--- src/rtl/ft2_pkg.sv ---
// Shared types and helpers for the FT2232H async-FIFO engines.
// Holds the read-strobe FSM encoding and the byte-lane mapping used by the assembler.
package ft2_pkg;

    localparam int unsigned FT2_BYTE_W = 8;

    typedef enum logic [1:0] {
        IDLE    = 2'd0,
        STROBE  = 2'd1,
        RECOVER = 2'd2
    } ft2_state_e;

    // Lane that the idx-th received byte of a word occupies.
    function automatic int unsigned ft2_lane(input int unsigned idx,
                                             input int unsigned bpw,
                                             input bit          msb_first);
        return msb_first ? (bpw - 1 - idx) : idx;
    endfunction

endpackage

--- src/rtl/ft2_sync2.sv ---
// Two-flop synchroniser for FT2232H status pins (RXF#, TXE#).
// Resets to 1 so an idle, active-low flag reads as deasserted.
module ft2_sync2 (
    input  logic clk,
    input  logic rst,
    input  logic i_d,
    output logic o_q
);

    logic r_meta;
    logic r_sync;

    always_ff @(posedge clk or posedge rst) begin
        if (rst) begin
            r_meta <= 1'b1;
            r_sync <= 1'b1;
        end else begin
            r_meta <= i_d;
            r_sync <= r_meta;
        end
    end

    assign o_q = r_sync;

endmodule

--- src/rtl/ft2_rx_assembler.sv ---
// FT2232H async-FIFO read engine: strobes RD#, packs bytes into words, streams them out.
// Optional macro FT2_RX_TIMEOUT_EN flushes a stale partial word after TIMEOUT_CYC idle cycles.
module ft2_rx_assembler
    import ft2_pkg::*;
#(
    parameter int unsigned BYTES_PER_WORD = 4,
    parameter int unsigned RD_LOW_CYC     = 3,
    parameter int unsigned RD_HIGH_CYC    = 2,
    parameter bit          MSB_FIRST      = 1'b1,
    parameter int unsigned TIMEOUT_CYC    = 1024
) (
    input  logic                                   clk,
    input  logic                                   rst,
    input  logic                                   rxf_n_in,
    input  logic [FT2_BYTE_W-1:0]                  d_in,
    output logic                                   rd_n_out,
    output logic                                   wr_n_out,
    input  logic                                   flush_in,
    output logic [FT2_BYTE_W*BYTES_PER_WORD-1:0]   m_data,
    output logic                                   m_valid,
    input  logic                                   m_ready,
    output logic                                   m_partial,
    output logic [$clog2(BYTES_PER_WORD):0]        byte_idx
);

    localparam int unsigned IDX_W   = $clog2(BYTES_PER_WORD) + 1;
    localparam int unsigned WORD_W  = FT2_BYTE_W * BYTES_PER_WORD;
    localparam int unsigned CYC_MAX = (RD_LOW_CYC > RD_HIGH_CYC) ? RD_LOW_CYC : RD_HIGH_CYC;
    localparam int unsigned CNT_W   = $clog2(CYC_MAX);

    localparam logic [IDX_W-1:0] LAST_IDX  = IDX_W'(BYTES_PER_WORD - 1);
    localparam logic [CNT_W-1:0] LOW_LAST  = CNT_W'(RD_LOW_CYC - 1);
    localparam logic [CNT_W-1:0] HIGH_LAST = CNT_W'(RD_HIGH_CYC - 1);

    if (BYTES_PER_WORD < 1 || BYTES_PER_WORD > 8) begin : g_bad_bpw
        $error("ft2_rx_assembler: BYTES_PER_WORD must be 1..8");
    end
    if (RD_LOW_CYC < 2 || RD_HIGH_CYC < 1) begin : g_bad_timing
        $error("ft2_rx_assembler: RD_LOW_CYC must be >= 2 and RD_HIGH_CYC >= 1");
    end
    if (TIMEOUT_CYC < 1) begin : g_bad_timeout
        $error("ft2_rx_assembler: TIMEOUT_CYC must be >= 1");
    end

    ft2_state_e         r_state;
    ft2_state_e         w_state_next;
    logic [CNT_W-1:0]   r_cyc_cnt;
    logic               r_rd_n;
    logic [WORD_W-1:0]  r_partial_word;
    logic [IDX_W-1:0]   r_byte_idx;
    logic [WORD_W-1:0]  r_m_data;
    logic               r_m_valid;
    logic               r_flush_pend;

    logic               w_rxf_s;
    logic               w_out_free;
    logic               w_space;
    logic               w_capture;
    logic               w_last_byte;
    logic               w_discard;
    logic               w_to_fire;
    int unsigned        w_lane;
    logic [WORD_W-1:0]  w_word;

    ft2_sync2 u_rxf_sync (
        .clk (clk),
        .rst (rst),
        .i_d (rxf_n_in),
        .o_q (w_rxf_s)
    );

    assign w_out_free  = !r_m_valid || m_ready;
    // Only the word-completing byte needs the output register; earlier bytes may be read while stalled.
    assign w_space     = (r_byte_idx < LAST_IDX) || w_out_free;
    assign w_last_byte = (r_byte_idx == LAST_IDX);
    assign w_discard   = r_flush_pend || flush_in;
    assign w_lane      = ft2_lane(32'(r_byte_idx), BYTES_PER_WORD, MSB_FIRST);

    for (genvar gi = 0; gi < BYTES_PER_WORD; gi++) begin : g_lane
        assign w_word[gi*FT2_BYTE_W +: FT2_BYTE_W] =
            (w_lane == unsigned'(gi)) ? d_in : r_partial_word[gi*FT2_BYTE_W +: FT2_BYTE_W];
    end

    always_comb begin
        w_state_next = r_state;
        w_capture    = 1'b0;
        case (r_state)
            IDLE: begin
                if (!w_rxf_s && w_space) w_state_next = STROBE;
            end
            STROBE: begin
                if (r_cyc_cnt == LOW_LAST) begin
                    w_state_next = RECOVER;
                    w_capture    = 1'b1;
                end
            end
            RECOVER: begin
                if (r_cyc_cnt == HIGH_LAST) w_state_next = IDLE;
            end
            default: w_state_next = IDLE;
        endcase
    end

    always_ff @(posedge clk or posedge rst) begin
        if (rst) begin
            r_state   <= IDLE;
            r_cyc_cnt <= '0;
            r_rd_n    <= 1'b1;
        end else begin
            r_state   <= w_state_next;
            r_rd_n    <= (w_state_next != STROBE);
            r_cyc_cnt <= (w_state_next != r_state || r_state == IDLE) ? '0 : r_cyc_cnt + CNT_W'(1);
        end
    end

    always_ff @(posedge clk or posedge rst) begin
        if (rst) begin
            r_partial_word <= '0;
            r_byte_idx     <= '0;
            r_m_data       <= '0;
            r_m_valid      <= 1'b0;
            r_flush_pend   <= 1'b0;
        end else begin
            if (r_m_valid && m_ready) r_m_valid <= 1'b0;
            if (flush_in) begin
                r_partial_word <= '0;
                r_byte_idx     <= '0;
            end
            if (w_capture) begin
                r_flush_pend <= 1'b0;
                if (w_discard) begin
                    r_partial_word <= '0;
                    r_byte_idx     <= '0;
                end else if (w_last_byte) begin
                    r_m_data       <= w_word;
                    r_m_valid      <= 1'b1;
                    r_partial_word <= '0;
                    r_byte_idx     <= '0;
                end else begin
                    r_partial_word <= w_word;
                    r_byte_idx     <= r_byte_idx + IDX_W'(1);
                end
            end else if (flush_in && r_state == STROBE) begin
                // The strobe in flight still finishes, but its byte belongs to the flushed word.
                r_flush_pend <= 1'b1;
            end else if (w_to_fire) begin
                r_m_data       <= r_partial_word;
                r_m_valid      <= 1'b1;
                r_partial_word <= '0;
                r_byte_idx     <= '0;
            end
        end
    end

`ifdef FT2_RX_TIMEOUT_EN
    localparam int unsigned TO_W = $clog2(TIMEOUT_CYC + 1);
    localparam logic [TO_W-1:0] TO_LAST = TO_W'(TIMEOUT_CYC - 1);

    logic [TO_W-1:0] r_to_cnt;
    logic            r_m_partial;
    logic            w_to_run;

    assign w_to_run  = (r_state == IDLE) && (r_byte_idx != '0) && w_rxf_s && !flush_in;
    assign w_to_fire = w_to_run && (r_to_cnt == TO_LAST) && w_out_free;

    always_ff @(posedge clk or posedge rst) begin
        if (rst) begin
            r_to_cnt    <= '0;
            r_m_partial <= 1'b0;
        end else begin
            if (!w_to_run)             r_to_cnt <= '0;
            else if (r_to_cnt != TO_LAST) r_to_cnt <= r_to_cnt + TO_W'(1);
            if (w_to_fire)                                    r_m_partial <= 1'b1;
            else if (w_capture && w_last_byte && !w_discard) r_m_partial <= 1'b0;
        end
    end

    assign m_partial = r_m_partial;
`else
    assign w_to_fire = 1'b0;
    assign m_partial = 1'b0;
`endif

    assign rd_n_out = r_rd_n;
    assign wr_n_out = 1'b1;
    assign m_data   = r_m_data;
    assign m_valid  = r_m_valid;
    assign byte_idx = r_byte_idx;

endmodule

--- config.mk ---
export PLATFORM = asap7
export DESIGN_NAME = ft2_rx_assembler
export DESIGN_NICKNAME = d
export VERILOG_FILES = /design/src/rtl/ft2_pkg.sv /design/src/rtl/ft2_sync2.sv /design/src/rtl/ft2_rx_assembler.sv
export SDC_FILE = /design/constraint.sdc
export NUM_CORES = 1
export LEC_CHECK = 0
export ABC_AREA = 0
export BUFFER_PORTS_ARGS = -buffer_cell BUFx4_ASAP7_75t_R
export CORE_ASPECT_RATIO = 0.6
export CORE_MARGIN = 1
export CORE_UTILIZATION = 50
export CORNER = WC
export DETAILED_ROUTE_END_ITERATION = 7
export PLACE_DENSITY = 0.8
export SYNTH_ARGS = -nofsm -noshare
export SYNTH_HDL_FRONTEND = slang
export SYNTH_SLANG_ARGS = --single-unit
export TNS_END_PERCENT = 20
--- constraint.sdc ---
# times in ps, capacitances in fF
create_clock -name clk -period 825 [get_ports clk]
set_input_delay 82.5 -clock clk [delete_from_list [all_inputs] [get_ports clk]]
set_output_delay 82.5 -clock clk [all_outputs]
set_load 1 [all_outputs]
--- asap7_excerpts/config.mk ---
# From asap7/config.mk (excerpt)
# The design's config.mk overrides what is set with ?=.
export DONT_USE_CELLS          = *x1p*_ASAP7* *xp*_ASAP7*
export DONT_USE_CELLS          += SDF* ICG*
export MIN_ROUTING_LAYER       ?= M2
export MIN_CLK_ROUTING_LAYER   ?= M4
export MAX_ROUTING_LAYER       ?= M7
--- asap7_excerpts/tech.lef ---
# From asap7/lef/asap7_tech_1x_201209.lef (excerpt)
LAYER M2
  TYPE ROUTING ;
  DIRECTION HORIZONTAL ;
  WIDTH 0.018 ;
  PITCH 0.045 0.036 ;
END M2
LAYER M3
  TYPE ROUTING ;
  DIRECTION VERTICAL ;
  PITCH 0.036 ;
  WIDTH 0.018 ;
END M3
LAYER M4
  TYPE ROUTING ;
  DIRECTION HORIZONTAL ;
  PITCH 0.048 ;
  WIDTH 0.024 ;
END M4
LAYER M5
  TYPE ROUTING ;
  DIRECTION VERTICAL ;
  PITCH 0.048 ;
  WIDTH 0.024 ;
END M5
LAYER M6
  TYPE ROUTING ;
  DIRECTION HORIZONTAL ;
  PITCH 0.064 ;
  WIDTH 0.032 ;
END M6
LAYER M7
  TYPE ROUTING ;
  DIRECTION VERTICAL ;
  PITCH 0.064 ;
  WIDTH 0.032 ;
  TYPE ROUTING ;
  DIRECTION VERTICAL ;
END M7
# From asap7/lef/asap7sc7p5t_28_R_1x_220121a.lef (excerpt)
SITE asap7sc7p5t
  CLASS CORE ;
  SIZE 0.054 BY 0.270 ;
END asap7sc7p5t
--- asap7_excerpts/setRC.tcl ---
# From asap7/setRC.tcl (excerpt)
# Resistance in kohm and capacitance in fF, per um of wire. Final timing uses extracted values instead.
set_layer_rc -layer M2 -resistance 4.62311E-02 -capacitance 1.84542E-01
set_layer_rc -layer M3 -resistance 3.63251E-02 -capacitance 1.53955E-01
set_layer_rc -layer M4 -resistance 2.03083E-02 -capacitance 1.89434E-01
set_layer_rc -layer M5 -resistance 1.93005E-02 -capacitance 1.71593E-01
set_layer_rc -layer M6 -resistance 1.18619E-02 -capacitance 1.76146E-01
set_layer_rc -layer M7 -resistance 1.25311E-02 -capacitance 1.47030E-01
set_wire_rc -signal -resistance 3.23151E-02 -capacitance 1.73323E-01
set_wire_rc -clock -resistance 5.13971E-02 -capacitance 1.44549E-01
--- asap7_excerpts/cells.lib ---
/* Parts of the Liberty data used for synthesis and timing (excerpt, values as in the source). It
   holds, for a selection of cell families, the type with the most instances after synthesis (run
   1). Some cells of the worst setup path after synthesis (run 1) are included. Delay tables are
   given for some arcs of that path, cut to the rows and columns near its slews and loads. Of an
   arc's conditions, only those that set its delay on the path are kept. Units and nominal
   conditions, the same in each file, are given once. Everything else is left out. */
/* asap7/lib/NLDM/asap7sc7p5t_AO_RVT_SS_nldm_211120.lib.gz */
library (asap7sc7p5t_AO_RVT_SS_nldm_211120) {
  delay_model : table_lookup;
  capacitive_load_unit (1,ff);
  leakage_power_unit : "1pW";
  time_unit : "1ps";
  voltage_unit : "1V";
  nom_temperature : 100;
  nom_voltage : 0.63;
  operating_conditions (PVT_0P63V_100C) {
    process : 1;
    temperature : 100;
    voltage : 0.63;
  }
  lu_table_template (delay_template_7x7_x1) {
    variable_1 : input_net_transition;
    variable_2 : total_output_net_capacitance;
  }
  cell (AO22x2_ASAP7_75t_R) {
    area : 0.1458;
    pin (Y) {
      direction : output;
      function : "(A1 * A2) + (B1 * B2)";
      max_capacitance : 92.16;
      timing () {
        related_pin : "A2";
        timing_sense : positive_unate;
        timing_type : combinational;
        when : "(A1 * !B1 * !B2)";
        cell_rise (delay_template_7x7_x1) {
          index_1 ("40, 80, 160");
          index_2 ("1.44, 2.88, 5.76");
          values ( \
            "43.4532, 49.2601, 59.42", \
            "54.3853, 60.2952, 70.5417", \
            "69.4921, 75.6177, 86.0216" \
          );
        }
      }
    }
    pin (A1) {
      direction : input;
      capacitance : 0.470834;
    }
    pin (A2) {
      direction : input;
      capacitance : 0.516788;
    }
    pin (B1) {
      direction : input;
      capacitance : 0.504317;
    }
    pin (B2) {
      direction : input;
      capacitance : 0.543511;
    }
  }
}
/* asap7/lib/NLDM/asap7sc7p5t_INVBUF_RVT_SS_nldm_220122.lib.gz */
library (asap7sc7p5t_INVBUF_RVT_SS_nldm_211120) {
  lu_table_template (delay_template_7x7_x1) {
    variable_1 : input_net_transition;
    variable_2 : total_output_net_capacitance;
  }
  cell (BUFx6f_ASAP7_75t_R) {
    area : 0.1458;
    pin (Y) {
      direction : output;
      function : "A";
      max_capacitance : 184.32;
      timing () {
        related_pin : "A";
        timing_sense : positive_unate;
        timing_type : combinational;
        cell_rise (delay_template_7x7_x1) {
          index_1 ("20, 40, 80");
          index_2 ("2.88, 5.76, 11.52");
          values ( \
            "26.0903, 29.8465, 36.5101", \
            "32.6793, 36.4116, 43.1712", \
            "41.9632, 45.89, 52.7456" \
          );
        }
      }
    }
    pin (A) {
      direction : input;
      capacitance : 1.11924;
    }
  }
  cell (INVx1_ASAP7_75t_R) {
    area : 0.04374;
    leakage_power () {
      value : 707.158;
    }
    pin (Y) {
      direction : output;
      function : "!A";
      max_capacitance : 46.08;
    }
    pin (A) {
      direction : input;
      capacitance : 0.578766;
    }
  }
  cell (INVx2_ASAP7_75t_R) {
    area : 0.05832;
    pin (Y) {
      direction : output;
      function : "!A";
      max_capacitance : 92.16;
      timing () {
        related_pin : "A";
        timing_sense : negative_unate;
        timing_type : combinational;
        cell_rise (delay_template_7x7_x1) {
          index_1 ("20, 40, 80");
          index_2 ("1.44, 2.88, 5.76");
          values ( \
            "14.43, 19.3887, 28.6687", \
            "19.1038, 26.0429, 36.1645", \
            "25.2373, 34.8508, 49.1032" \
          );
        }
      }
    }
    pin (A) {
      direction : input;
      capacitance : 1.10936;
    }
  }
}
/* asap7/lib/NLDM/asap7sc7p5t_SEQ_RVT_SS_nldm_220123.lib */
library (asap7sc7p5t_SEQ_RVT_SS_nldm_220123) {
  lu_table_template (delay_template_7x7) {
    variable_1 : input_net_transition;
    variable_2 : total_output_net_capacitance;
  }
  cell (DFFASRHQNx1_ASAP7_75t_R) {
    area : 0.37908;
    leakage_power () {
      value : 4004.39;
    }
    pin (QN) {
      direction : output;
      function : "IQN";
      max_capacitance : 46.08;
      timing () {
        related_pin : "CLK";
        timing_sense : non_unate;
        timing_type : rising_edge;
        cell_fall (delay_template_7x7) {
          index_1 ("5, 10");
          index_2 ("2.88, 5.76");
          values ( \
            "103.894, 124.444", \
            "105.75, 126.286" \
          );
        }
      }
    }
    pin (CLK) {
      direction : input;
      capacitance : 0.433982;
    }
    pin (D) {
      direction : input;
      capacitance : 0.527811;
    }
    pin (RESETN) {
      direction : input;
      capacitance : 0.704025;
    }
    pin (SETN) {
      direction : input;
      capacitance : 1.02641;
    }
    ff (IQN,IQNN) {
      clear : "!SETN";
      clocked_on : "CLK";
      next_state : "!D";
      preset : "!RESETN";
    }
  }
}
/* asap7/lib/NLDM/asap7sc7p5t_SIMPLE_RVT_SS_nldm_211120.lib.gz */
library (asap7sc7p5t_SIMPLE_RVT_SS_nldm_211120) {
  lu_table_template (delay_template_7x7_x1) {
    variable_1 : input_net_transition;
    variable_2 : total_output_net_capacitance;
  }
  cell (AND4x1_ASAP7_75t_R) {
    area : 0.10206;
    leakage_power () {
      value : 1383.4;
    }
    pin (Y) {
      direction : output;
      function : "(A * B * C * D)";
      max_capacitance : 46.08;
    }
    pin (A) {
      direction : input;
      capacitance : 0.553061;
    }
    pin (B) {
      direction : input;
      capacitance : 0.510941;
    }
    pin (C) {
      direction : input;
      capacitance : 0.507309;
    }
    pin (D) {
      direction : input;
      capacitance : 0.526481;
    }
  }
  cell (AND5x2_ASAP7_75t_R) {
    area : 0.2916;
    pin (Y) {
      direction : output;
      function : "(A * B * C * D * E)";
      max_capacitance : 368.64;
      timing () {
        related_pin : "D";
        timing_sense : positive_unate;
        timing_type : combinational;
        cell_rise (delay_template_7x7_x1) {
          index_1 ("5, 10, 20");
          index_2 ("5.76, 11.52");
          values ( \
            "72.8902, 93.5589", \
            "74.4404, 95.133", \
            "77.0721, 97.7209" \
          );
        }
      }
    }
    pin (A) {
      direction : input;
      capacitance : 0.930814;
    }
    pin (B) {
      direction : input;
      capacitance : 0.885103;
    }
    pin (C) {
      direction : input;
      capacitance : 0.912315;
    }
    pin (D) {
      direction : input;
      capacitance : 0.881985;
    }
    pin (E) {
      direction : input;
      capacitance : 0.86807;
    }
  }
}
# Word level (Yosys, flattened, before mapping)
# Index checks and enable logic that the tools add are counted.
[op_classes]
add_sub_neg = 3
order_cmp = 1
eq_ne = 10
mux = 28
bitwise_logic = 1
reduce_logical = 14
[ops]
columns = ["op", "count"]
rows = [
  ["$mux 32", 7],
  ["$eq 32x2->1 const B", 2],
  ["$eq 32x1->1 const B", 1],
  ["$logic_not 32->1", 1],
  ["$mux 8", 4],
  ["$mux 3", 4],
  ["$mux 1", 8],
  ["$mux 2", 4],
  ["$pmux 2 s3", 1],
  ["$eq 2x1->1 const B", 2],
  ["$eq 2x2->1 const B", 2],
  ["$logic_or 1x1->1", 4],
  ["$reduce_bool 2->1", 2],
  ["$sub 2x3->4 const A", 1],
  ["$add 3x1->3 const B", 1],
  ["$eq 3x2->1 const B", 1],
  ["$logic_and 1x1->1", 3],
  ["$lt 3x2->1 const B", 1],
  ["$reduce_and 3->1", 1],
  ["$add 2x1->2 const B", 1],
  ["$logic_not 1->1", 2],
  ["$logic_not 2->1", 1],
  ["$ne 2x1->1 const B", 1],
  ["$ne 2x2->1", 1],
  ["$not 1->1", 1],
]
[word_totals]
regBits = 76
inputBits = 13
elab_cells = 67

# Longest topological paths before layout
# Gate-level depths: netlist (run 1).
[logic_depth]
depth_word = 9
mapped_depth = 6

# Modules after synthesis
# Synthesis (run 1) repeated with hierarchy kept, for this count alone.
[unflattened]
cells_unflattened = 311
area_unflattened_um2 = 47.516
[by_module_without_submodules]
columns = ["mod", "instances", "cells_each", "area_each_um2", "seq_area_each_um2"]
rows = [
  ["ft2_rx_assembler", 1, 305, 46.496, 25.019],
  ["ft2_sync2", 1, 6, 1.021, 0.758],
]

# Worst setup path before layout (run 1)
# No wires, ideal clock.
[synth_timing]
path_kind = "register -> register"
start = "register r_state[0]"
end = "register r_partial_word[25]"
t_arrival_ps = 361.5
t_required_ps = 790.4
path_slack_ps = 428.9
path_stages_with_launch = 7
n_path_buf = 2
period_less_slack_ps = 396.1
cell_sequence = "DFFASRHQNx1 > INVx2 > AND4x1 > BUFx3 > BUFx6f > AND5x2 > AO22x2"
[synth_between]
elab_chain_cells = 3
word_cells_on_any_way = 4
[synth_rtl]
columns = ["item", "line", "source"]
rows = [
  ["from (decl)", "ft2_rx_assembler.sv:45", "ft2_state_e r_state;"],
  ["from (signal assigned)", "ft2_rx_assembler.sv:110", "r_state <= w_state_next;"],
  ["$eq 2x1->1 (*)", "ft2_rx_assembler.sv:87", "case (r_state)"],
  ["$mux 1 (*)", "ft2_rx_assembler.sv:87", ""],
  ["$mux 32 or $reduce_bool 2->1 (tied branches)", "n/a", ""],
  ["to (signal assigned)", "ft2_rx_assembler.sv:140", "r_partial_word <= w_word;"],
  ["to (decl)", "ft2_rx_assembler.sv:49", "logic [WORD_W-1:0] r_partial_word;"],
]
# Every way passes the cells marked *; elsewhere a longest branch is shown, timed or not.
# A chain may end at the register's enable or synchronous reset.

# Final worst setup path (run 1)
[layout_timing]
start = "register r_state[0]"
end = "register r_m_data[3], in the netlist m_data[3]"
[layout_between]
elab_chain_cells = 3
[layout_rtl]
columns = ["item", "line", "source"]
rows = [
  ["$eq 2x1->1", "ft2_rx_assembler.sv:87", ""],
  ["$mux 1", "ft2_rx_assembler.sv:87", ""],
  ["$reduce_and 3->1 (no line)", "n/a", ""],
  ["to (signal assigned)", "ft2_rx_assembler.sv:135", "r_m_data <= w_word;"],
  ["to (signal assigned)", "ft2_rx_assembler.sv:147", "r_m_data <= r_partial_word;"],
  ["to (decl)", "ft2_rx_assembler.sv:51", "logic [WORD_W-1:0] r_m_data;"],
]
# No other way between the ends.

# The excerpt's cells in the synthesized netlist (run 1)
[synth_cell_usage]
columns = ["cell_type", "count", "total_area_um2"]
rows = [
  ["DFFASRHQNx1", 68, 25.777],
  ["INVx1", 56, 2.449],
  ["AND4x1", 36, 3.674],
  ["AO22x2", 8, 1.166],
  ["BUFx6f", 4, 0.583],
  ["INVx2", 4, 0.233],
  ["AND5x2", 3, 0.875],
  ["other types (23)", 128, 12.728],
  ["all cells", 307, 47.487],
]

# Slew, load and delay along the worst setup path after synthesis (run 1)
# No wires, ideal clock.
[synth_path_start]
path_kind = "register -> register"
launch_clock_arrival_ps = 0.0
[synth_path_arcs]
columns = ["cell_type", "pins", "edge_in_out", "in_slew_ps", "load_fF", "arc_delay_ps", "t_out_ps"]
rows = [
  ["DFFASRHQNx1", "CLK->QN", "rise->fall", 0.0, 3.58, 107.1, 107.1],
  ["INVx2", "A->Y", "fall->rise", 66.7, 2.20, 27.8, 134.9],
  ["AND4x1", "A->Y", "rise->rise", 33.4, 0.59, 45.3, 180.1],
  ["BUFx3", "A->Y", "rise->rise", 22.7, 5.33, 37.5, 217.6],
  ["BUFx6f", "A->Y", "rise->rise", 31.5, 4.82, 32.4, 250.0],
  ["AND5x2", "D->Y", "rise->rise", 18.2, 4.10, 70.6, 320.7],
  ["AO22x2", "A2->Y", "rise->rise", 43.7, 0.53, 40.8, 361.5],
]
[synth_path_end]
t_arrival_ps = 361.5
t_required_ps = 790.4
path_slack_ps = 428.9

==> metrics.md, run 1 <==
| Metric | Value |
|---|---|
| Die area | `139 µm²` |
| Bufs on Longest Clock Path | `2` |
| Die W | `14.6 µm` |
| Synth Register Bits | `68` |
| Vias | `3,168` |
| Post-synthesis compound-gate area fraction | `18.8%` |
| FMAX | `1.84 GHz` |
| Post-synthesis simple-gate area fraction | `14.3%` |
| Outcome | `finished, final reports clean` |
| Clock latency on the worst-skew pair | `91 ps` |
| Antenna-violating nets left | `0` |
| Average wire per standard cell | `1.90 µm` |
| CTS clk-pin slew, worst paths | `32 ps` |
| Maximum VDD drop | `0.000930 V` |
| H-tree lvl count | `3` |
| Antenna diodes | `0` |
| Routed vias/inst | `6.83` |
| Place WS | `292 ps` |
| RSZ-0062 raised after global routing | `no` |
| Post-synthesis adder-cell area fraction | `0%` |
| Slew Limit Fails | `0` |
| WL M3 | `413 µm` |
| Root Buffer | `BUFx4` |
| CP endpoint kind | `flop` |
| CP Data Required Time | `885 ps` |
| Startpoint types | `flop` |
| Layout cell share with drive strength beyond 1 | `27.1%` |
| PostCTS Resize Cnt | `0` |
| Syn. warnings | `1` |
| Total grt overflow | `0` |
| First-pass GRT wire length | `1.44 mm` |
| Reg2Reg Depth | `5` |
| Slew headroom | `23.5%` |
| Port Buffers | `49` |
| M4 Wirelength | `134 µm` |
| Largest family of logic cells by synthesized area | `compound AO/OA/AOI/OAI gates` |
| Hold_buf cts | `0` |
| Clk sinks | `68` |
| Crit path kind | `reg -> reg` |
| Fin crit period | `542 ps` |
| Leak Pwr | `0.604 µW` |
| Critical Path Most Common Cell | `AND4x1` |
| M2 WL | `308 µm` |
| Post-Syn Area | `47.5 µm²` |
| Filler cell count | `479` |
| Hold WC Path Type | `in -> reg` |
| # Post-CTS Setup Buffers | `0` |
| Gr usage total | `8.23%` |
| Post-route setup TNS | `0 ps` |
| Pin count of the biggest net entering global routing | `48` |
| Post-synthesis sequential area ratio | `54.3%` |
| Die height | `9.55 µm` |
| PD cells | `2690 nW/µm²` |
| Starting Density | `52.0%` |
| # Max-Cap Violations | `0` |
| Vias in the first global route | `2,968` |
| Slew @ Worst Pin | `245 ps` |
| Finish-stage setup viols | `0` |
| Rows | `27` |
| Detailed placement HPWL | `645 µm` |
| Cell Chain, Critical Path | `INVx2 > AND4x1 > BUFx2 > AND4x1 > AO21x2` |
| Pre-Repair DR Iteration Count | `4` |
| GPL Wtd Cong | `0.540` |
| Avg Synthesized Cell Area | `0.155 µm²` |
| Fin nets | `420` |
| Cts bufs inserted | `9` |
| Max incr delay on CP | `147 ps` |
| Area growth, synth to finish | `18.4%` |
| CTS tree | `built` |
| Slowest CP cell | `AND4x1` |
| DRC | `0` |
| Drt initial violations | `109` |
| Crit path DAT | `602 ps` |
| Setup ws final | `283 ps` |
| Final hold vios | `0` |
| IO Pins | `52` |
| Final worst-path cycle share | `65.7%` |
| WHS Path Cells | `2` |
| Crit Path Max Fanout | `22` |
| Syn Inst Count | `307` |
| Post-route clock skew | `6.95 ps` |
| Core Region | `91.3 µm²` |
| Post-detailed-routing wire length | `883 µm` |
| Count of different cell masters after synthesis | `30` |
| Post-synthesis xor/xnor area fraction | `0.338%` |
==> report_power, final <==
group	total (µW)	internal [µW]	switching, µW	leakage (µW)
logic	31.9	11.5	19.9	0.414
registers	63.2	58.7	4.36	0.158
clock network	56.0	31.3	24.7	0.0318
total	151	102	49.0	0.604
==> cell families after synthesis <==
logic type                count (synthesis)
DFF                                      68
AOI/OAI and AO/OA                        79
other                                     2
xor gates and xnor gates                  1
and+or+nand+nor                          64
buffers and inverters                    93
==> placed cells by master, fill, tap and decap left out, types with 2 or more instances in the layout <==
cell type / Yosys / final
OR3x1: 2 / 2
AND2x2: 4 / 4
OA211x2: 9 / 9
BUFx4: 0 / 58
INVx2: 4 / 4
AO21x1: 16 / 16
NAND2x1: 3 / 3
OAI21x1: 2 / 2
INVx1: 56 / 55
AND5x2: 3 / 3
AOI21x1: 24 / 24
AND3x1: 5 / 5
OA21x2: 6 / 6
AND4x1: 36 / 36
NOR2x1: 9 / 9
DFFASRHQNx1: 68 / 68
AO32x1: 8 / 8
AO21x2: 5 / 5
BUFx2: 22 / 5
AO22x2: 8 / 8
TIEHIx1: 1 / 69
BUFx10: 0 / 3
==> registers in the layout, indices dropped and copies added (netlist names) <==
register / cells
byte_idx: 3
m_data: 32
m_valid: 1
r_cyc_cnt: 2
r_flush_pend: 1
r_partial_word: 24
r_state: 2
rd_n_out: 1
u_rxf_sync.o_q: 1
u_rxf_sync.r_meta: 1
==> routing by layer <==
metal	vias to the layer above	GRT usage [%]	share of wire (%)
M7	-	0	0
M6	0	0	0
M5	0	2.21	3.1
M4	40	4.47	15
M3	250	15.8	47
M2	1716	18.1	35
M1	1162	-	-
==> area by class of cell <==
class                      count  area [µm²]  share of cell area [%]
sequential                    68        25.8                    45.9
tap                           54        1.57                    2.80
tie                           70        3.06                    5.45
clock buffer                  14        1.78                    3.16
multi-input combinational    144        15.9                    28.2
timing repair buffer          53        5.29                    9.41
inverter                      61        2.86                    5.08
==> through the flow <==
step	cell area, µm²	instances	power [µW]	hold WS (ps)	utilization, %
after floorplan	50.5	375	93.1	63.6	-
after global placement	54.4	449	95.3	68.1	59.5
after detailed placement	54.4	449	95.9	68.7	59.5
after CTS	56.1	463	151	0.0422	61.5
after global routing	56.2	464	156	3.14	61.6
final	56.2	464	151	8.46	61.6
==> synth_stat cells <==
library cell  instances  area share, %
INVx1                56            5.2
OR4x1                 1           0.21
OA21x2                6            1.3
BUFx12f               1           0.55
INVx2                 4           0.49
AO21x2                5            1.1
OAI21x1               2           0.49
AO22x2                8            2.5
AND5x2                3            1.8
AND3x1                5           0.92
OR3x1                 2           0.37
DFFASRHQNx1          68             54
NOR2x1                9            1.7
OR4x2                 1           0.25
NAND2x1               3           0.55
XNOR2x2               1           0.34
BUFx2                22            3.4
BUFx3                 4           0.74
AND2x2                4           0.74
INVx8                 1           0.31
AO21x1               16            2.9
TIEHIx1               1          0.092
AND4x1               36            7.7
AO32x1                8            2.0
AOI21x1              24            5.9
TIELOx1               1          0.092
BUFx6f                4            1.2
BUFx4f                1           0.25
AO211x2               1           0.49
OA211x2               9            2.2
==> worst max-delay path: cells and delay by family (launching register included) <==
| family | cells | cell delay, ps |
|---|---|---|
| AND/OR/NAND/NOR | 2 | 211 |
| buffers and inverters | 2 | 143 |
| flip-flops | 1 | 123 |
| AO/OA/AOI/OAI | 1 | 27 |
==> worst paths after layout <==
kind                                             startpoint                       end  slack [ps]
worst max-delay path                   r_state[0]$_DFF_PP0_     m_data[3]$_DFFE_PP0P_         283
worst min-delay path                                m_ready         m_valid$_DFF_PP0_           8
worst max register to register         r_state[0]$_DFF_PP0_     m_data[3]$_DFFE_PP0P_         283
worst min register to register  u_rxf_sync.r_meta$_DFF_PP1_  u_rxf_sync.o_q$_DFF_PP1_          69
max in group asynchronous                               rst     m_data[0]$_DFFE_PP0P_         599
min in group asynchronous                               rst    m_data[11]$_DFFE_PP0P_          52
Power figures use the tool's default switching activity.
==> run 2, diff against run 1 <==
==> constraint.sdc (replaced) <==
# times in ps, capacitances in fF
create_clock -name clk -period 560 [get_ports clk]
set_input_delay 56 -clock clk [delete_from_list [all_inputs] [get_ports clk]]
set_output_delay 56 -clock clk [all_outputs]
set_load 1 [all_outputs]
==> metrics.md, run 2 (synthesis results as in run 1) <==
| Metric | Value |
|---|---|
| Outcome | `finished, final reports clean` |
| Clk sinks | `68 (unchanged)` |
| Crit Path Max Fanout | `20 (-9.1%)` |
| Area growth, synth to finish | `20.0%` |
| Root Buffer | `BUFx4` |
| IO Pins | `52 (unchanged)` |
| Post-Route Utilization | `62.4% (+0.85 points)` |
| Slowest CP cell | `DFFASRHQNx1` |
| Detailed placement HPWL | `675 µm (+4.6%)` |
| Cts bufs inserted | `9 (unchanged)` |
| Commonest non-fill, non-tap cell in the layout | `TIEHIx1` |
| CTS clk-pin slew, worst paths | `31 ps (about the same)` |
| H-tree lvl count | `3 (unchanged)` |
| CP startpoint | `r_state[1]$_DFF_PP0_` |
| Gr usage total | `8.53% (+0.30 points)` |
| Final hold vios | `0 (unchanged)` |
| Setup ws final | `78.6 ps (-204 ps)` |
| CP Data Required Time | `615 ps (-269 ps)` |
| Pin count of the biggest net entering global routing | `51 (+6.3%)` |
| Min Hold Slack | `6.93 ps (-1.53 ps)` |
| PD cells | `3960 nW/µm² (+47%)` |
| FF-to-FF Start | `r_state[1]$_DFF_PP0_` |
| Clock latency on the worst-skew pair | `91 ps (about the same)` |
| Crit path DAT | `537 ps (-65 ps)` |
| Finish-stage setup viols | `0 (unchanged)` |
| Fin nets | `429 (+2.1%)` |
| Fin crit period | `481 ps (-60.9 ps)` |
| Cell Chain, Critical Path | `INVx2 > OR4x1 > OR4x2 > BUFx2 > AOI21x1` |
| Startpoint types | `flop` |
| Leak Pwr | `0.618 µW (+2.4%)` |
| Total power | `225 µW (+49%)` |
| CTS tree | `built` |
| Antenna diodes | `0 (unchanged)` |
| Place WS | `85.2 ps (-207 ps)` |
| Slew headroom | `23.4% (-0.11 points)` |
| Port Buffers | `49 (unchanged)` |
| Antenna-violating nets left | `0 (unchanged)` |
| Pre-Repair DR Iteration Count | `4 (unchanged)` |
| Slew Limit Fails | `0 (unchanged)` |
| Drt initial violations | `110 (+0.92%)` |
| Core Region | `91.3 µm² (unchanged)` |
| PostCTS Resize Cnt | `0 (unchanged)` |
| Die height | `9.55 µm (unchanged)` |
| Post-route setup TNS | `0 ps (unchanged)` |
| Vias in the first global route | `3,011 (+1.4%)` |
| Final worst-path cycle share | `86.0% (+20 points)` |
| Hold_buf cts | `3 (+3)` |
| RSZ-0062 raised after global routing | `no` |
| FMAX | `2.08 GHz (+13%)` |
| CP endpoint kind | `flop` |
| Starting Density | `52.0% (unchanged)` |
| Vias | `3,285 (+3.7%)` |
| First-pass GRT wire length | `1.47 mm (+2.4%)` |
| Max incr delay on CP | `126 ps (-22 ps)` |
| Die area | `139 µm² (unchanged)` |
| Max reg flops | `32 (unchanged)` |
| Average wire per standard cell | `1.97 µm (+3.5%)` |
| Post-detailed-routing wire length | `936 µm (+6.0%)` |
| Slew @ Worst Pin | `245 ps (+0.337 ps)` |
| Total grt overflow | `0 (unchanged)` |
| Maximum VDD drop | `0.00130 V (+40%)` |
| Rows | `27 (unchanged)` |
| Commonest cells after routing, fill and taps aside | `TIEHIx1, DFFASRHQNx1, BUFx4` |
| Crit path kind | `reg -> reg` |
| # Post-CTS Setup Buffers | `0 (unchanged)` |
| Layout cell share with drive strength beyond 1 | `29.0% (+1.9 points)` |
| DRC | `0 (unchanged)` |
| Hold WC Path Type | `in -> reg` |
| Die W | `14.6 µm (unchanged)` |
| Routed vias/inst | `6.92 (+1.3%)` |
| GPL Wtd Cong | `0.543 (+0.61%)` |
| # Max-Cap Violations | `0 (unchanged)` |
| Bufs on Longest Clock Path | `2 (unchanged)` |
| Min-delay src | `d_in[0]` |
| Post-route clock skew | `6.28 ps (-0.666 ps)` |
-- run 2: changes by cell type in the layout (fill, tap and decap cells not counted), sizes merged --
cell	before	now
BUF	67	78
-- run 2: layout make-up --
type | count | area [µm²]
tie cells | 70 | 3.06
fillers | 502 | 34.3
inverters | 61 | 2.86
well taps | 54 | 1.57
clock buffers | 16 | 1.87
multi-input cells | 144 | 15.9
repair buffers | 62 | 5.98
flip-flops and latches | 68 | 25.8
-- run 2: final timing paths --
kind / endpoint / slack [ps] / cells past startpoint
setup reg to reg: m_data[9]$_DFFE_PP0P_ / 79 / 5
setup / recovery: m_data[9]$_DFFE_PP0P_ / 79 / 5
hold / removal: r_partial_word[24]$_DFFE_PP0P_ / 7 / 2
hold reg to reg: u_rxf_sync.o_q$_DFF_PP1_ / 69 / 1
min in group asynchronous: m_data[3]$_DFFE_PP0P_ / 29 / 2
max in group asynchronous: m_data[0]$_DFFE_PP0P_ / 380 / 3
-- run 2: stage by stage --
stage | instance area [µm²] | instances
after floorplan | 50.5 | 375
after global placement | 54.8 | 455
after detailed placement | 54.8 | 455
after CTS | 56.9 | 474
after global routing | 57.0 | 475
final | 57.0 | 475
-- run 2: per-layer routing --
metal | global-route usage [%] | up-vias | routed length [µm] | part of all wire, %
M7 | 0 | - | 0 | 0
M4 | 3.84 | 38 | 132 | 14
M5 | 2.83 | 0 | 35 | 3.7
M6 | 0 | 0 | 0 | 0
M1 | - | 1182 | - | -
M2 | 19.9 | 1783 | 333 | 36
M3 | 15.5 | 282 | 434 | 46
-- run 2: power by group --
group	switching, µW	internal (µW)	leakage (µW)	total, µW
clock network	37.0	46.4	0.0318	83.4
registers	6.30	86.5	0.158	93.0
logic	30.7	18.0	0.429	49.1
total	74.0	151	0.618	225
-- run 2: critical path: cells and delay by family, from the launching register on --
kind	cells	cell delay, ps
compound gates	1	31
simple gates	2	181
flops	1	126
buf+inv	2	98
==> run 3, diff against run 2 <==
==> constraint.sdc (replaced) <==
# times in ps, capacitances in fF
create_clock -name clk -period 505 [get_ports clk]
set_input_delay 101 -clock clk [delete_from_list [all_inputs] [get_ports clk]]
set_output_delay 101 -clock clk [all_outputs]
set_load 1 [all_outputs]
==> metrics.md, run 3 (synthesis results as in run 1) <==
| Metric | Value |
|---|---|
| GPL Wtd Cong | `0.552 (+1.6%)` |
| Clk network pwr share | `39.9% (+2.9 points)` |
| PD cells | `4550 nW/µm² (+15%)` |
| Critical Path Sink | `m_data[4]$_DFFE_PP0P_` |
| Crit path kind | `reg -> reg` |
| Clk sinks | `68 (unchanged)` |
| Die area | `139 µm² (unchanged)` |
| Detailed placement HPWL | `668 µm (-1.0%)` |
| FF-to-FF setup slack | `58 ps (-20 ps)` |
| Outcome | `finished, final reports clean` |
| # Post-CTS Setup Buffers | `0 (unchanged)` |
| Slew headroom | `38.5% (+15 points)` |
| Antenna-violating nets left | `0 (unchanged)` |
| Core Region | `91.3 µm² (unchanged)` |
| H-tree lvl count | `3 (unchanged)` |
| DRC | `0 (unchanged)` |
| CTS clk-pin slew, worst paths | `33 ps (about the same)` |
| Fin crit period | `447 ps (-34.7 ps)` |
| Commonest non-fill, non-tap cell in the layout | `TIEHIx1` |
| Post-Route Utilization | `63.0% (+0.59 points)` |
| Crit Path Max Fanout | `19 (-5.0%)` |
| Pre-Repair DR Iteration Count | `3 (-1)` |
| # Max-Cap Violations | `0 (unchanged)` |
| Commonest cells after routing, fill and taps aside | `TIEHIx1, DFFASRHQNx1, BUFx4` |
| Hold WC Path Type | `in -> reg` |
| Final hold vios | `0 (unchanged)` |
| Layout cell share with drive strength beyond 1 | `29.3% (+0.34 points)` |
| Leak Pwr | `0.637 µW (+3.1%)` |
| Finish-stage setup viols | `0 (unchanged)` |
| Rows | `27 (unchanged)` |
| CP endpoint kind | `flop` |
| Total grt overflow | `0 (unchanged)` |
| Crit path DAT | `509 ps (-28 ps)` |
| Clock latency on the worst-skew pair | `91 ps (about the same)` |
| CP Data Required Time | `567 ps (-48 ps)` |
| Hold_buf cts | `0 (-3)` |
| Startpoint types | `flop` |
| Power Internal | `178 µW (+18%)` |
| Max reg flops | `32 (unchanged)` |
| Cts bufs inserted | `9 (unchanged)` |
| Area growth, synth to finish | `21.2%` |
| CTS tree | `built` |
| Sw Ratio | `31.6% (-1.2 points)` |
| PostCTS Resize Cnt | `0 (unchanged)` |
| Die W | `14.6 µm (unchanged)` |
| Bufs on Longest Clock Path | `2 (unchanged)` |
| First-pass GRT wire length | `1.46 mm (-0.41%)` |
| Vias | `3,189 (-2.9%)` |
| Average wire per standard cell | `1.89 µm (-4.0%)` |
| Routed vias/inst | `6.69 (-3.3%)` |
| Port Buffers | `49 (unchanged)` |
| Antenna diodes | `0 (unchanged)` |
| Reg2reg end | `m_data[4]$_DFFE_PP0P_` |
| Slew Limit Fails | `0 (unchanged)` |
| Post-route clock skew | `6.79 ps (+0.506 ps)` |
| IO Pins | `52 (unchanged)` |
| Die height | `9.55 µm (unchanged)` |
| FMAX | `2.24 GHz (+7.8%)` |
| RSZ-0062 raised after global routing | `no` |
| Root Buffer | `BUFx4` |
| Starting Density | `52.0% (unchanged)` |
| Reg2Reg Depth | `5 (unchanged)` |
| Vias in the first global route | `2,972 (-1.3%)` |
| Pin count of the biggest net entering global routing | `41 (-20%)` |
| Reg power frac | `39.3% (-1.9 points)` |
| Placed cell count | `461 (+1.3%)` |
| NetSw | `82.9 µW (+12%)` |
| Post-route setup TNS | `0 ps (unchanged)` |
| FF-to-FF Start | `r_state[0]$_DFF_PP0_` |
| Post-detailed-routing wire length | `902 µm (-3.6%)` |
| Share of power burned in combinational logic | `20.9% (-0.9 points)` |
| CP startpoint | `r_state[0]$_DFF_PP0_` |
| Fin nets | `431 (+0.47%)` |
| Maximum VDD drop | `0.00154 V (+18%)` |
| Non-Filler Instances | `477 (+0.42%)` |
| Drt initial violations | `90 (-18%)` |
| Gr usage total | `8.38% (-0.14 points)` |
| Final worst-path cycle share | `88.5% (+2.5 points)` |
| Slew @ Worst Pin | `197 ps (-48.3 ps)` |
[run 3: cell types whose count changed in the layout (fill, tap and decap cells not counted), sizes merged]
cell  before  now
INV       61   62
BUF       78   79
[run 3: area by class of cell]
class,instances,area (µm²)
fillers,469,33.8
flip-flops and latches,68,25.8
multi-input cells,144,15.9
repair buffers,64,6.23
tie cells,70,3.06
inverters,61,2.86
clock buffers,15,2.08
well taps,54,1.57
clock inverters,1,0.0729
[run 3: worst min-delay path by stage]
stage | startpoint | endpoint | slack (ps) | depth (start not counted)
finish | rxf_n_in | u_rxf_sync.r_meta$_DFF_PP1_ | 19 | 1
global route | rxf_n_in | u_rxf_sync.r_meta$_DFF_PP1_ | 12 | 1
CTS | rxf_n_in | u_rxf_sync.r_meta$_DFF_PP1_ | 17 | 1
detailed placement | u_rxf_sync.r_meta$_DFF_PP1_ | u_rxf_sync.o_q$_DFF_PP1_ | 70 | 1
floorplan | u_rxf_sync.r_meta$_DFF_PP1_ | u_rxf_sync.o_q$_DFF_PP1_ | 67 | 1
global placement | u_rxf_sync.r_meta$_DFF_PP1_ | u_rxf_sync.o_q$_DFF_PP1_ | 68 | 1
[run 3: critical path, stage by stage, from the launching register on]
cell and delay [ps]:
DFFASRHQNx1 121, INVx2 32, AND4x1 88, BUFx2 85, AND4x1 61, AO21x2 26
[run 3: per-stage QoR]
step | setup slack, ps | hold slack [ps] | power, µW | area, µm²
after floorplan | 109 | 67.2 | 152 | 50.5
after detailed placement | 58.0 | 70.0 | 159 | 55.4
after CTS | 63.2 | 16.6 | 262 | 57.5
final | 58.2 | 18.7 | 262 | 57.5
after global routing | 45.5 | 11.7 | 270 | 57.5
after global placement | 65.1 | 67.6 | 158 | 55.4
[run 3: power groups by stage]
stage / combinational [µW] / sequential, µW / clock [µW]
3_3_place_gp: 52.9 / 105 / 0
5_1_grt: 57.6 / 103 / 109
6_report: 54.7 / 103 / 104
3_5_place_dp: 54.2 / 105 / 0
4_1_cts: 54.3 / 103 / 105
2_1_floorplan: 47.1 / 104 / 0
[run 3: metal layers]
metal / wire length, µm / global-route usage [%] / vias to the layer above
M5: 29 / 2.52 / 0
M4: 118 / 3.66 / 38
M1: - / - / 1186
M3: 425 / 15.5 / 223
M7: 0 / 0 / -
M6: 0 / 0 / 0
M2: 329 / 19.7 / 1742
